==> src/rtl/vga_frame_scheduler.sv <==
// vga_frame_scheduler
//   VGA timing engine for the pixel clock domain. It does three things:
//   - generates the x/y coordinates that the frame-buffer fetch logic reads,
//   - re-times the returned colour data and the raw syncs by a fixed fetch
//     latency, and
//   - schedules double-buffer swaps so that active_frame only toggles at the
//     start of vertical blanking.
//
// Ports
//   clk_i           pixel clock
//   rst_ni          asynchronous active-low reset
//   swap_req_i      one-cycle pulse: the back buffer is complete
//   pix_in_i        {r,g,b} colour, valid LAT clocks after x/y
//   x_o, y_o        current h/v counters
//   fetch_en_o      high while x/y lie inside the visible window
//   active_frame_o  buffer being displayed
//   swap_ack_o      one-cycle pulse on the cycle active_frame toggles
//   frame_start_o   high on the cycle in which x=0, y=0 are presented
//   hsync_o/vsync_o delayed syncs
//   red_o/green_o/blue_o  delayed colour, zero outside the visible window
//
// Swap FSM
//   state     | meaning
//   S_IDLE    | no swap outstanding
//   S_PENDING | swap requested; waits for the last visible line to end
module vga_frame_scheduler #(
    parameter int   H_ACTIVE = 640,
    parameter int   H_FP     = 16,
    parameter int   H_SYNC   = 96,
    parameter int   H_BP     = 48,
    parameter int   V_ACTIVE = 480,
    parameter int   V_FP     = 10,
    parameter int   V_SYNC   = 2,
    parameter int   V_BP     = 33,
    parameter logic HS_POL   = 1'b0,
    parameter logic VS_POL   = 1'b0,
    parameter int   COORD_W  = 11,
    parameter int   LAT      = 2
) (
    input  logic               clk_i,
    input  logic               rst_ni,
    input  logic               swap_req_i,
    input  logic [11:0]        pix_in_i,
    output logic [COORD_W-1:0] x_o,
    output logic [COORD_W-1:0] y_o,
    output logic               fetch_en_o,
    output logic               active_frame_o,
    output logic               swap_ack_o,
    output logic               frame_start_o,
    output logic               hsync_o,
    output logic               vsync_o,
    output logic [3:0]         red_o,
    output logic [3:0]         green_o,
    output logic [3:0]         blue_o
);

    localparam int H_TOTAL = H_ACTIVE + H_FP + H_SYNC + H_BP;
    localparam int V_TOTAL = V_ACTIVE + V_FP + V_SYNC + V_BP;

    localparam logic [COORD_W-1:0] H_LAST    = COORD_W'(H_TOTAL - 1);
    localparam logic [COORD_W-1:0] V_LAST    = COORD_W'(V_TOTAL - 1);
    localparam logic [COORD_W-1:0] H_ACT     = COORD_W'(H_ACTIVE);
    localparam logic [COORD_W-1:0] V_ACT     = COORD_W'(V_ACTIVE);
    localparam logic [COORD_W-1:0] HS_START  = COORD_W'(H_ACTIVE + H_FP);
    localparam logic [COORD_W-1:0] HS_END    = COORD_W'(H_ACTIVE + H_FP + H_SYNC);
    localparam logic [COORD_W-1:0] VS_START  = COORD_W'(V_ACTIVE + V_FP);
    localparam logic [COORD_W-1:0] VS_END    = COORD_W'(V_ACTIVE + V_FP + V_SYNC);
    localparam logic [COORD_W-1:0] V_BOUND   = COORD_W'(V_ACTIVE - 1);

    typedef enum logic {
        S_IDLE    = 1'b0,
        S_PENDING = 1'b1
    } state_t;

    state_t             state_q, state_d;
    logic [COORD_W-1:0] h_q, h_d;
    logic [COORD_W-1:0] v_q, v_d;
    logic               run_q;
    logic               active_q, active_d;
    logic               ack_q, swap_d;
    logic               fs_q, fs_d;
    logic [LAT-1:0]     fe_pipe_q, fe_pipe_d;
    logic [LAT-1:0]     hs_pipe_q, hs_pipe_d;
    logic [LAT-1:0]     vs_pipe_q, vs_pipe_d;
    logic               hs_q, vs_q;
    logic [11:0]        rgb_q;

    logic fetch_raw, hs_raw, vs_raw, boundary;

    assign fetch_raw = (h_q < H_ACT) && (v_q < V_ACT);
    assign hs_raw    = (h_q >= HS_START) && (h_q < HS_END);
    assign vs_raw    = (v_q >= VS_START) && (v_q < VS_END);
    assign boundary  = (h_q == H_LAST) && (v_q == V_BOUND);

    // The counters hold at 0,0 for the first clock after reset release so that
    // the origin is presented together with frame_start; run_q marks the end
    // of that hold. The pipeline is frozen during the hold as well, otherwise
    // the origin would enter it twice.
    always_comb begin
        h_d = h_q;
        v_d = v_q;
        if (run_q) begin
            if (h_q == H_LAST) begin
                h_d = '0;
                v_d = (v_q == V_LAST) ? '0 : v_q + 1'b1;
            end else begin
                h_d = h_q + 1'b1;
            end
        end
        fs_d = (h_d == '0) && (v_d == '0);
    end

    // Pipeline bit 0 takes the raw value; bit LAT-1 is the oldest.
    always_comb begin
        fe_pipe_d = fe_pipe_q;
        hs_pipe_d = hs_pipe_q;
        vs_pipe_d = vs_pipe_q;
        if (run_q) begin
            fe_pipe_d = LAT'({fe_pipe_q, fetch_raw});
            hs_pipe_d = LAT'({hs_pipe_q, hs_raw});
            vs_pipe_d = LAT'({vs_pipe_q, vs_raw});
        end
    end

    // A request arriving on the boundary cycle itself is served on that same
    // boundary, so IDLE can swap directly without passing through PENDING.
    always_comb begin
        state_d = state_q;
        swap_d  = 1'b0;
        case (state_q)
            S_IDLE: begin
                if (swap_req_i) begin
                    if (boundary) begin
                        swap_d = 1'b1;
                    end else begin
                        state_d = S_PENDING;
                    end
                end
            end
            S_PENDING: begin
                if (boundary) begin
                    swap_d  = 1'b1;
                    state_d = S_IDLE;
                end
            end
            default: state_d = S_IDLE;
        endcase
        active_d = active_q ^ swap_d;
    end

    always_ff @(posedge clk_i or negedge rst_ni) begin
        if (!rst_ni) begin
            h_q       <= '0;
            v_q       <= '0;
            run_q     <= 1'b0;
            state_q   <= S_IDLE;
            active_q  <= 1'b0;
            ack_q     <= 1'b0;
            fs_q      <= 1'b0;
            fe_pipe_q <= '0;
            hs_pipe_q <= '0;
            vs_pipe_q <= '0;
            hs_q      <= ~HS_POL;
            vs_q      <= ~VS_POL;
            rgb_q     <= '0;
        end else begin
            h_q       <= h_d;
            v_q       <= v_d;
            run_q     <= 1'b1;
            state_q   <= state_d;
            active_q  <= active_d;
            ack_q     <= swap_d;
            fs_q      <= fs_d;
            fe_pipe_q <= fe_pipe_d;
            hs_pipe_q <= hs_pipe_d;
            vs_pipe_q <= vs_pipe_d;
            hs_q      <= hs_pipe_q[LAT-1] ? HS_POL : ~HS_POL;
            vs_q      <= vs_pipe_q[LAT-1] ? VS_POL : ~VS_POL;
            rgb_q     <= fe_pipe_q[LAT-1] ? pix_in_i : 12'h000;
        end
    end

    assign x_o            = h_q;
    assign y_o            = v_q;
    assign fetch_en_o     = fetch_raw;
    assign active_frame_o = active_q;
    assign swap_ack_o     = ack_q;
    assign frame_start_o  = fs_q;
    assign hsync_o        = hs_q;
    assign vsync_o        = vs_q;
    assign red_o          = rgb_q[11:8];
    assign green_o        = rgb_q[7:4];
    assign blue_o         = rgb_q[3:0];

endmodule

==> config.mk <==
export PLATFORM = ihp-sg13g2
export DESIGN_NAME = vga_frame_scheduler
export DESIGN_NICKNAME = d
export VERILOG_FILES = /design/src/rtl/vga_frame_scheduler.sv
export SDC_FILE = /design/constraint.sdc
export NUM_CORES = 1
export LEC_CHECK = 0
export BUFFER_PORTS_ARGS = -buffer_cell sg13g2_buf_2
export CORE_MARGIN = 30
export CORE_UTILIZATION = 30
export CTS_BUF_LIST = sg13g2_buf_8
export CTS_CLUSTER_SIZE = 6
export DETAILED_ROUTE_END_ITERATION = 7
export PLACE_DENSITY_LB_ADDON = 0.25
export SETUP_SLACK_MARGIN = 0.02
export SLEW_MARGIN = 20
export SYNTH_ARGS = -nofsm -noshare
export SYNTH_HDL_FRONTEND = slang
export SYNTH_SLANG_ARGS = --single-unit
==> constraint.sdc <==
create_clock -name clk_i -period 2.5 [get_ports clk_i]
set_input_delay 0.25 -clock clk_i [delete_from_list [all_inputs] [get_ports clk_i]]
set_output_delay 0.25 -clock clk_i [all_outputs]
set_load 0.005 [all_outputs]
### Yosys cells after proc, flatten, opt, wreduce, memory -nomap -nowiden

Cells that the tools add are included.

* add/subtract/negate cells: 2
* order comparisons: 6
* eq/ne operators: 3
* multiplexer cells: 14
* bitwise logic cells: 2
* reductions and logical operators: 7

Operators with widths (count)
* 2-to-1 mux 11 bit: 5
* adder 11 x 1 -> 11 bit (second input constant): 2
* == test 11 x 10 -> 1 bit (second input constant): 2
* zero test 11 bit: 2
* less-than comparator 11 x 10 -> 1 bit (second input constant): 2
* less-than comparator 11 x 9 -> 1 bit (second input constant): 2
* 2-to-1 mux 12 bit: 1
* == test 11 x 9 -> 1 bit (second input constant): 1
* greater-or-equal comparator 11 x 10 -> 1 bit (second input constant): 1
* greater-or-equal comparator 11 x 9 -> 1 bit (second input constant): 1
* 2-to-1 mux 1 bit: 6
* logical AND 1 bit: 5
* case mux 1 bit (2 select lines): 2
* NOT 1 bit: 1
* bitwise XOR 1 bit: 1

* register bits: 47
* bits of input ports: 15
* output and inout bits: 40
* word-level logic and storage cells: 47

### Depth between registers and ports, before layout

Gate-level depths: netlist of run 1.

* depth after elaboration: 6
* gate-level depth with buffers: 7
* depth with buffers taken out: 6

### Worst setup path before layout of run 1

No wires, ideal clock.

* path type: register to register
* start point: register h_q[7] (netlist: x_o[7])
* end point: register v_q[8] (netlist: y_o[8])
* setup time: 0.123 ns
* arrival: 1.105 ns
* data required time: 2.377 ns
* path slack: 1.271 ns
* cell stages (with the launch flop): 7
* buffers on the path: 0
* period minus slack after synthesis: 1.229 ns
* cells stage by stage: dfrbpq_1 nand3b_1 or2_1 nor4_2 and4_1 nand3_1 xnor2_1

* word-level cells in the longest chain between the ends: 3

RTL lines
* start: declaration: RTL line 76 `logic [COORD_W-1:0] h_q, h_d;`
* start signal: assignment: RTL line 153 `h_q <= '0;`
* start signal: assignment: RTL line 167 `h_q <= h_d;`
* == test 11 x 10 -> 1 bit: RTL line 103 `if (h_q == H_LAST) begin`
* 2-to-1 mux 11 bit: RTL line 103
* 2-to-1 mux 11 bit: RTL line 102 `if (run_q) begin`
* named net v_d[8]: RTL line 77 `logic [COORD_W-1:0] v_q, v_d;`
* end signal: assignment: RTL line 168 `v_q <= v_d;`
* end: declaration: RTL line 77

The timed path passes the listed nets, and every way through them passes these cells.
A chain may end at the register's enable or synchronous reset.

### Worst setup path in the final report of run 1

Same ends and word-level chain as after synthesis.

==> results.toml, run 1 <==
[outcome]
status = "finished clean"

[timing]
setup_violations = 0
post-route-period-util = 0.646
max_freq_ghz = 0.619
drv_fanout = 0
final.setup.tns_ps = 0
slew-limit-headroom = 0.880
finalMaxSlewViolations = 0
worst_pin_slew_ps = 301
grt_setup_unrepaired = "false"
min_period_ps = 1620
finalHoldViolations = 0
fin_skew_ps = 4.27

[global_route]
overflow = 0
grt_max_degree = 9
grt_pass1_vias = 1687
grt_first_pass_wirelength_um = 11800
antenna_found_initial = 0
gr-usage-all-layers = 0.0356

[die]
initial_utilization = 0.310
die_w_um = 173
dieArea_sq_um = 30000
coreArea_sq_um = 12400
die_y_um = 173
io_pins = 55
num_tap_cells = 0
fp-row-count = 29

[power]
p_per_area_nw_per_um2 = 384
combPwrFrac = 0.094
p_seq_frac = 0.649
intPower_mw = 1.44
p_clk_frac = 0.257
power_leakage_nw = 507
swShare = 0.184
switchingPower_uw = 324
irDropWorstVdd_mv = 2.98

[place]
gp_congestion = 0.540
placed_area_sq_um = 4370
port_buffers = 54
dp_hpwl_um = 6140
dp.cells = 253

[cells_and_area]
layout.cells.non_filler = 263
finalNetCount = 279
layout_commonest_cell = "buf_2"
final_area_sq_um = 4590
n_antenna_cell = 0
drive_above_1_share = 0.274
areaGrowthSynthToFinish_pct = 19.6
final_cell_mix = "55 x buf_2, 47 x dfrbpq_1, 16 x and2_1, 15 x xnor2_1, 13 x nand2_1"
fin_util = 0.371

[drt]
vias_per_cell = 5.97
metal4WireLength_um = 150
firstDrtPassIters = 4
maxUsedRoutingLayer = "Metal4"
antenna_left = 0
wl_metal2_um = 3900
via_count = 1571
drt_iter0_drc = 54
wl_per_cell_um = 29.4
drt-total-wl_um = 7750
drc = 0
wl_metal3_um = 3690

[logic_synthesis]
synth_cells = 193
yosys_warnings = 1
ys_seq_area_frac = 0.600
synthesis.area_sq_um = 3840
ys_seq_elements = 47
avgSynthCellArea_sq_um = 19.9
syn_nets = 208
ys.flop_type = "dfrbpq_1"
synth_cell_types = 32

[clock_network]
ctsResizeCount = 0
clkTransAtPathRegs_ps = 30
max-clock-path-buffers = 2
cts_setup_buffers = 0
numCtsBuffers = 9
clkSinkCount = 47
cts_tree = "done"
root_buffer = "buf_8"
holdBufCountCts = 0
clock_latency_ps = 170
cts-htree-levels = 3

[critical_path]
crit_chain = "nand3b_1 > or2_1 > nor4_2 > buf_1 > and4_1 > nand3_1 > xnor2_1"
path_max_fanout = 8
reg2reg_slack_ps = 880
crit_required_ps = 2550
cp_num_buf_inv = 1
cp_top_family = "simple AND/OR/NAND/NOR gates"
setup.worst_path.class = "reg2reg"
max_stage_delay_ps = 250
crit_path_start_kind = "flip-flop"
arrival_ps = 1670
cp-end-kind = "flip-flop"
cpMaxStageDelayCell = "nor4_2"

[worst_hold_path]
worstHoldPathType = "reg2reg"

[job]
maxCapViolCount = 0
## worst reg2reg max path, stage by stage (launching register included)
cell and delay [ps]:
dfrbpq_1 240, nand3b_1 170, or2_1 180, nor4_2 250
buf_1 220, and4_1 230, nand3_1 110, xnor2_1 100
## flip-flops by register name, indices dropped and copies added, names as in the netlist
| name | count |
|---|---|
| rgb_q | 12 |
| x_o | 11 |
| y_o | 11 |
| fe_pipe_q | 2 |
| hs_pipe_q | 2 |
| vs_pipe_q | 2 |
| active_frame_o | 1 |
| frame_start_o | 1 |
| hsync_o | 1 |
| run_q | 1 |
| state_q | 1 |
| swap_ack_o | 1 |
| vsync_o | 1 |
## power groups by stage
stage	combinational [mW]	clock [mW]	sequential, mW
after floorplan	0.0798	0	1.15
final	0.165	0.453	1.15
after global routing	0.187	0.489	1.15
after CTS	0.171	0.464	1.15
after global placement	0.173	0	1.15
after detailed placement	0.171	0	1.15
## final cells by class
cell class	instances	area, sq um
clock buffers	9	212
multi-input cells	134	1460
repair buffers	63	557
tie cells	1	7.26
clock inverters	1	5.44
flip-flops and latches	47	2300
inverters	8	43.5
fillers	794	7780
## worst paths after layout
kind | startpoint | endpoint | cells past startpoint
min in group asynchronous | rst_ni | run_q | 1
min | vs_pipe_q[1] | vsync_o | 0
max in group asynchronous | rst_ni | rgb_q[4] | 4
max reg2reg | x_o[7] | y_o[8] | 7
min reg2reg | vs_pipe_q[1] | vsync_o | 0
max | x_o[7] | y_o[8] | 7
## synth_stat cells (all sizes together), types with 3 or more instances
master / count / share of area
a21oi: 4 / 0.0095
a221oi: 3 / 0.011
and2: 16 / 0.038
and3: 3 / 0.0099
buf: 3 / 0.0061
dfrbpq: 47 / 0.60
inv: 8 / 0.011
mux2: 5 / 0.024
nand2: 14 / 0.027
nand2b: 8 / 0.019
nand3: 7 / 0.017
nand3b: 3 / 0.0099
nand4: 4 / 0.011
nor2: 12 / 0.025
nor3: 4 / 0.013
nor4: 7 / 0.026
o21ai: 10 / 0.024
or2: 6 / 0.014
xnor2: 15 / 0.057
xor2: 5 / 0.019
## cells by family after synthesis
| logic type | after synthesis | synth area share |
|---|---|---|
| other cells | 1 | 0.00189 |
| mux | 5 | 0.0237 |
| buf+inv | 11 | 0.0175 |
| compound gates | 18 | 0.0473 |
| xor+xnor | 20 | 0.0757 |
| simple gates | 91 | 0.234 |
| flops | 47 | 0.600 |
## through the flow
stage | power (mW) | hold WS (ps) | setup slack [ps]
final | 1.76 | 206 | 884
after global routing | 1.83 | 214 | 760
after CTS | 1.78 | 210 | 893
after detailed placement | 1.33 | 202 | 897
after global placement | 1.32 | 200 | 924
after floorplan | 1.23 | 193 | 1270
## metal layers
layer / up-vias / global-route usage
Metal2: 707 / 0.0844
Metal1: 837 / -
Metal5: - / 0
Metal3: 27 / 0.0606
Metal4: 0 / 0
No activity file was read; power rests on OpenSTA's default activity.
==> run 2: changes to the inputs <==
==> constraint.sdc (replaced) <==
create_clock -name clk_i -period 1.6 [get_ports clk_i]
set_input_delay 0.16 -clock clk_i [delete_from_list [all_inputs] [get_ports clk_i]]
set_output_delay 0.16 -clock clk_i [all_outputs]
set_load 0.005 [all_outputs]
==> run 2 against run 1 <==
Design area is 1.4% higher. First-iteration DRC count up 69%. Via count is 3.8% higher. Clock skew is 2.3 ps lower. Die area unchanged. Worst hold slack lost 69 ps. Largest power group unchanged. Highest routed layer unchanged.
==> results.toml, run 2 (same netlist as run 1, synthesis figures left out) <==
[clock_network]
clkTransAtPathRegs_ps = 30
cts-htree-levels = 3
cts_setup_buffers = 0
numCtsBuffers = 9
clock_latency_ps = 170
root_buffer = "buf_8"
cts_tree = "done"
holdBufCountCts = 0
ctsResizeCount = 0
max-clock-path-buffers = 2
clkSinkCount = 47

[place]
dp_hpwl_um = 6500
place_ws_ps = 206
port_buffers = 54
gp_congestion = 0.540

[die]
initial_utilization = 0.310
die_w_um = 173
fp-row-count = 29
dieArea_sq_um = 30000
io_pins = 55
coreArea_sq_um = 12400
num_tap_cells = 0
die_y_um = 173

[cells_and_area]
fin_util = 0.376
n_antenna_cell = 0
largest_reg_flops = 12
fill_cells = 785
layout_commonest_cell = "buf_2"
seq_area_sq_um = 2300
areaGrowthSynthToFinish_pct = 21.3
drive_above_1_share = 0.265
final_cell_mix = "55 x buf_2, 47 x dfrbpq_1, 17 x buf_1, 16 x and2_1, 15 x xnor2_1"
multi_input_area_sq_um = 1460
finalNetCount = 288
top_register = "rgb_q"

[worst_hold_path]
hold_end = "rgb_q[10]"
min_path_cells = 2
hold_path.startpoint = "pix_in_i[10]"
worstHoldPathType = "in2reg"

[critical_path]
crit_required_ps = 1650
crit_path_start_kind = "flip-flop"
setup.worst_path.class = "reg2reg"
cp-end-kind = "flip-flop"
reg2reg_slack_ps = 170
rr_worst_depth = 7
regToRegEndpoint = "y_o[1]"
arrival_ps = 1480
cp_common_cell = "buf_1"
cpMaxStageDelayCell = "dfrbpq_1"
crit_chain = "nand3b_1 > or2_1 > nor4_2 > buf_1 > buf_1 > nand2_1 > xnor2_1"
rr_startpoint = "x_o[7]"
path_max_fanout = 8
max_stage_delay_ps = 240

[timing]
slew-limit-headroom = 0.874
finalMaxSlewViolations = 0
fin_skew_ps = 1.93
drv_fanout = 0
finalWorstSetupSlack_ps = 174
max_freq_ghz = 0.701
min_period_ps = 1430
post-route-period-util = 0.891
finalHoldViolations = 0
worst_pin_slew_ps = 315
final.setup.tns_ps = 0
grt_setup_unrepaired = "false"
setup_violations = 0

[global_route]
grt_max_degree = 9
antenna_found_initial = 0
overflow = 0
grt_first_pass_wirelength_um = 12000
gr-usage-all-layers = 0.0364
grt_pass1_vias = 1665

[drt]
antenna_left = 0
drt-total-wl_um = 8090
drc = 0
via_count = 1631
firstDrtPassIters = 4
vias_per_cell = 6.00
drt_iter0_drc = 91
wl_per_cell_um = 29.7

[outcome]
status = "finished clean"

[power]
p_per_area_nw_per_um2 = 596
irDropWorstVdd_mv = 5.19
power_leakage_nw = 505

[job]
maxCapViolCount = 0
[run 2: metrics by stage]
| step | area, sq um | hold slack (ps) | total power, mW | std cells |
|---|---|---|---|---|
| 2_1_floorplan | 3840 | 193 | 1.91 | 193 |
| 4_1_cts | 4650 | 126 | 2.80 | 272 |
| 3_5_place_dp | 4430 | 202 | 2.09 | 262 |
| 5_1_grt | 4650 | 121 | 2.88 | 272 |
| 3_3_place_gp | 4430 | 200 | 2.09 | 262 |
| 6_report | 4650 | 137 | 2.77 | 272 |
[run 2: layout make-up]
class,count,area share
clock buffer,9,0.0456
clock inverter,1,0.00117
inverter,8,0.00936
multi-input combinational,134,0.314
sequential,47,0.495
tie,1,0.00156
timing repair buffer,72,0.134
[run 2: worst max path at each step]
stage	start	end	slack, ps	depth (start not counted)
5_1_grt	x_o[7]	y_o[8]	80	6
3_3_place_gp	x_o[7]	y_o[1]	210	7
6_report	x_o[7]	y_o[1]	170	7
2_1_floorplan	x_o[7]	y_o[8]	370	6
4_1_cts	x_o[7]	y_o[1]	190	7
3_5_place_dp	x_o[7]	y_o[1]	210	7
[run 2: where the power goes]
| group | switching (mW) | internal [mW] |
|---|---|---|
| clock | 0.285 | 0.415 |
| sequential | 0.0690 | 1.70 |
| combinational | 0.159 | 0.139 |
[run 2: critical path, delay by kind of cell (launching register included)]
family / cells / cell delay [ps]
simple gates: 4 / 640
buf+inv: 2 / 320
flops: 1 / 240
xor+xnor: 1 / 90
[run 2: per-layer routing]
metal | global-route usage | up-vias | wire (um)
Metal1 | - | 861 | -
Metal2 | 0.0898 | 756 | 4290
Metal3 | 0.0590 | 14 | 3740
Metal4 | 0 | 0 | 55
Metal5 | 0 | - | 0
==> run 3: changes to the inputs <==
==> constraint.sdc (replaced) <==
create_clock -name clk_i -period 1.6 [get_ports clk_i]
set_input_delay 0.16 -clock clk_i [delete_from_list [all_inputs] [get_ports clk_i]]
set_output_delay 0.16 -clock clk_i [all_outputs]
set_load 0.1 [all_outputs]
==> run 3 against run 2 <==
Design area up 0.66%. Clock power increased by 3.9%. Via count fell by 1.2%. Global-route usage decreased by 0.096 points. Setup slack worse by 22 ps. Critical path depth did not move. Fmax down 1.5%. Clock skew increased by 2.6 ps. Utilization increased by 0.25 points. Worst hold slack worse by 3.1 ps. Critical path type unchanged. Largest power group unchanged.
==> results.toml, run 3 (same netlist as run 1, synthesis figures left out) <==
[die]
die_w_um = 173
coreArea_sq_um = 12400
io_pins = 55
initial_utilization = 0.310
fp-row-count = 29
num_tap_cells = 0
dieArea_sq_um = 30000
die_y_um = 173

[cells_and_area]
n_antenna_cell = 0
fill_cells = 785
top_register = "rgb_q"
final_cell_mix = "55 x buf_2, 38 x dfrbpq_1, 16 x and2_1, 15 x xnor2_1, 15 x inv_1"
layout_commonest_cell = "buf_2"
drive_above_1_share = 0.299
largest_reg_flops = 12
areaGrowthSynthToFinish_pct = 22.1
finalNetCount = 284

[clock_network]
ctsResizeCount = 0
holdBufCountCts = 0
clkTransAtPathRegs_ps = 30
clock_latency_ps = 180
cts_tree = "done"
cts_setup_buffers = 0
clkSinkCount = 47
root_buffer = "buf_8"
cts-htree-levels = 3
numCtsBuffers = 9
max-clock-path-buffers = 2

[power]
intPower_mw = 2.27
power_leakage_nw = 503
p_per_area_nw_per_um2 = 668
p_clk_frac = 0.233
switchingPower_uw = 857
p_seq_frac = 0.574
combPwrFrac = 0.194
irDropWorstVdd_mv = 9.47
swShare = 0.274

[timing]
finalMaxSlewViolations = 0
setup_violations = 0
finalHoldViolations = 0
timing.hold.ws_ps = 134
slew-limit-headroom = 0.875
worst_pin_slew_ps = 314
min_period_ps = 1450
drv_fanout = 0
grt_setup_unrepaired = "false"
post-route-period-util = 0.905
fin_skew_ps = 4.53
max_freq_ghz = 0.691
finalWorstSetupSlack_ps = 152

[global_route]
gr-usage-all-layers = 0.0354
overflow = 0
antenna_found_initial = 0
grt_first_pass_wirelength_um = 11700
grt_pass1_vias = 1682
grt_max_degree = 9

[worst_hold_path]
worstHoldPathType = "in2reg"
hold_path.startpoint = "pix_in_i[10]"
hold_end = "rgb_q[10]"
min_path_cells = 2

[critical_path]
max_stage_delay_ps = 260
cpMaxStageDelayCell = "nor4_2"
crit_path_start_kind = "flip-flop"
setup.worst_path.class = "reg2reg"
path_max_fanout = 8
regToRegEndpoint = "frame_start_o"
rr_worst_depth = 7
cp_top_family = "simple AND/OR/NAND/NOR gates"
reg2reg_slack_ps = 150
crit_chain = "nand3b_1 > or2_1 > nor4_2 > buf_1 > nor2_1 > nor3_1 > and3_1"
rr_startpoint = "x_o[7]"
cp-end-kind = "flip-flop"
arrival_ps = 1500
crit_required_ps = 1660
cp_num_buf_inv = 1

[place]
port_buffers = 54
gp_congestion = 0.536
place_ws_ps = 153
dp_hpwl_um = 6180

[drt]
via_count = 1611
drc = 0
wl_per_cell_um = 28.4
firstDrtPassIters = 4
drt_iter0_drc = 125
vias_per_cell = 5.88
antenna_left = 0
drt-total-wl_um = 7770

[outcome]
status = "finished clean"

[job]
maxCapViolCount = 0
[run 3: cell types whose count changed in the layout (fill, tap and decap cells not counted)]
cell      previous run  this run
dfrbpq_1            47        38
dfrbpq_2             0         9
inv_1                9        15
buf_1               17        13
nor4_1               5         4
nor4_2               2         3
[run 3: how the worst max path moves through the flow]
stage / depth (start not counted) / endpoint / slack (ps) / from
after floorplan: 4 / fe_pipe_q[0] / -10 / y_o[6]
after global placement: 7 / frame_start_o / 200 / x_o[7]
after detailed placement: 7 / frame_start_o / 150 / x_o[7]
after CTS: 7 / frame_start_o / 140 / x_o[7]
after global routing: 7 / frame_start_o / 40 / x_o[7]
final: 7 / frame_start_o / 150 / x_o[7]
[run 3: final cells by class]
type | count | area (sq um) | share of cell area
Sequential cell | 47 | 2320 | 0.495
Multi-Input combinational cell | 134 | 1470 | 0.314
Timing Repair Buffer | 68 | 593 | 0.127
Clock buffer | 9 | 212 | 0.0453
Inverter | 8 | 43.5 | 0.00930
Clock inverter | 7 | 38.1 | 0.00814
Tie cell | 1 | 7.26 | 0.00155
[run 3: worst register-to-register path, stage delays in order, from the launching register on]
cell and delay (ps):
dfrbpq_2 220, nand3b_1 150, or2_1 170, nor4_2 260, buf_1 220, nor2_1 70
nor3_1 90, and3_1 140
[run 3: per-layer routing]
metal	global-route usage	up-vias	wire length, um
Metal5	0	-	0
Metal4	0	0	24
Metal3	0.0582	8	3560
Metal2	0.0864	749	4190
Metal1	-	854	-
[run 3: metrics by stage]
stage	power [mW]	instance area [sq um]	util	TNS (ps)	cells
2_1_floorplan	2.26	3860	-	-13.2	193
3_3_place_gp	2.43	4430	0.358	0	258
3_5_place_dp	2.42	4430	0.358	0	258
4_1_cts	3.16	4680	0.379	0	274
5_1_grt	3.24	4680	0.379	0	274
6_report	3.13	4680	0.379	0	274
[run 3: power groups by stage]
stage	logic, mW	registers [mW]	clock network (mW)
floorplan	0.126	2.13	0
global placement	0.622	1.80	0
detailed placement	0.615	1.81	0
CTS	0.615	1.79	0.751
global route	0.636	1.81	0.794
finish	0.606	1.79	0.728
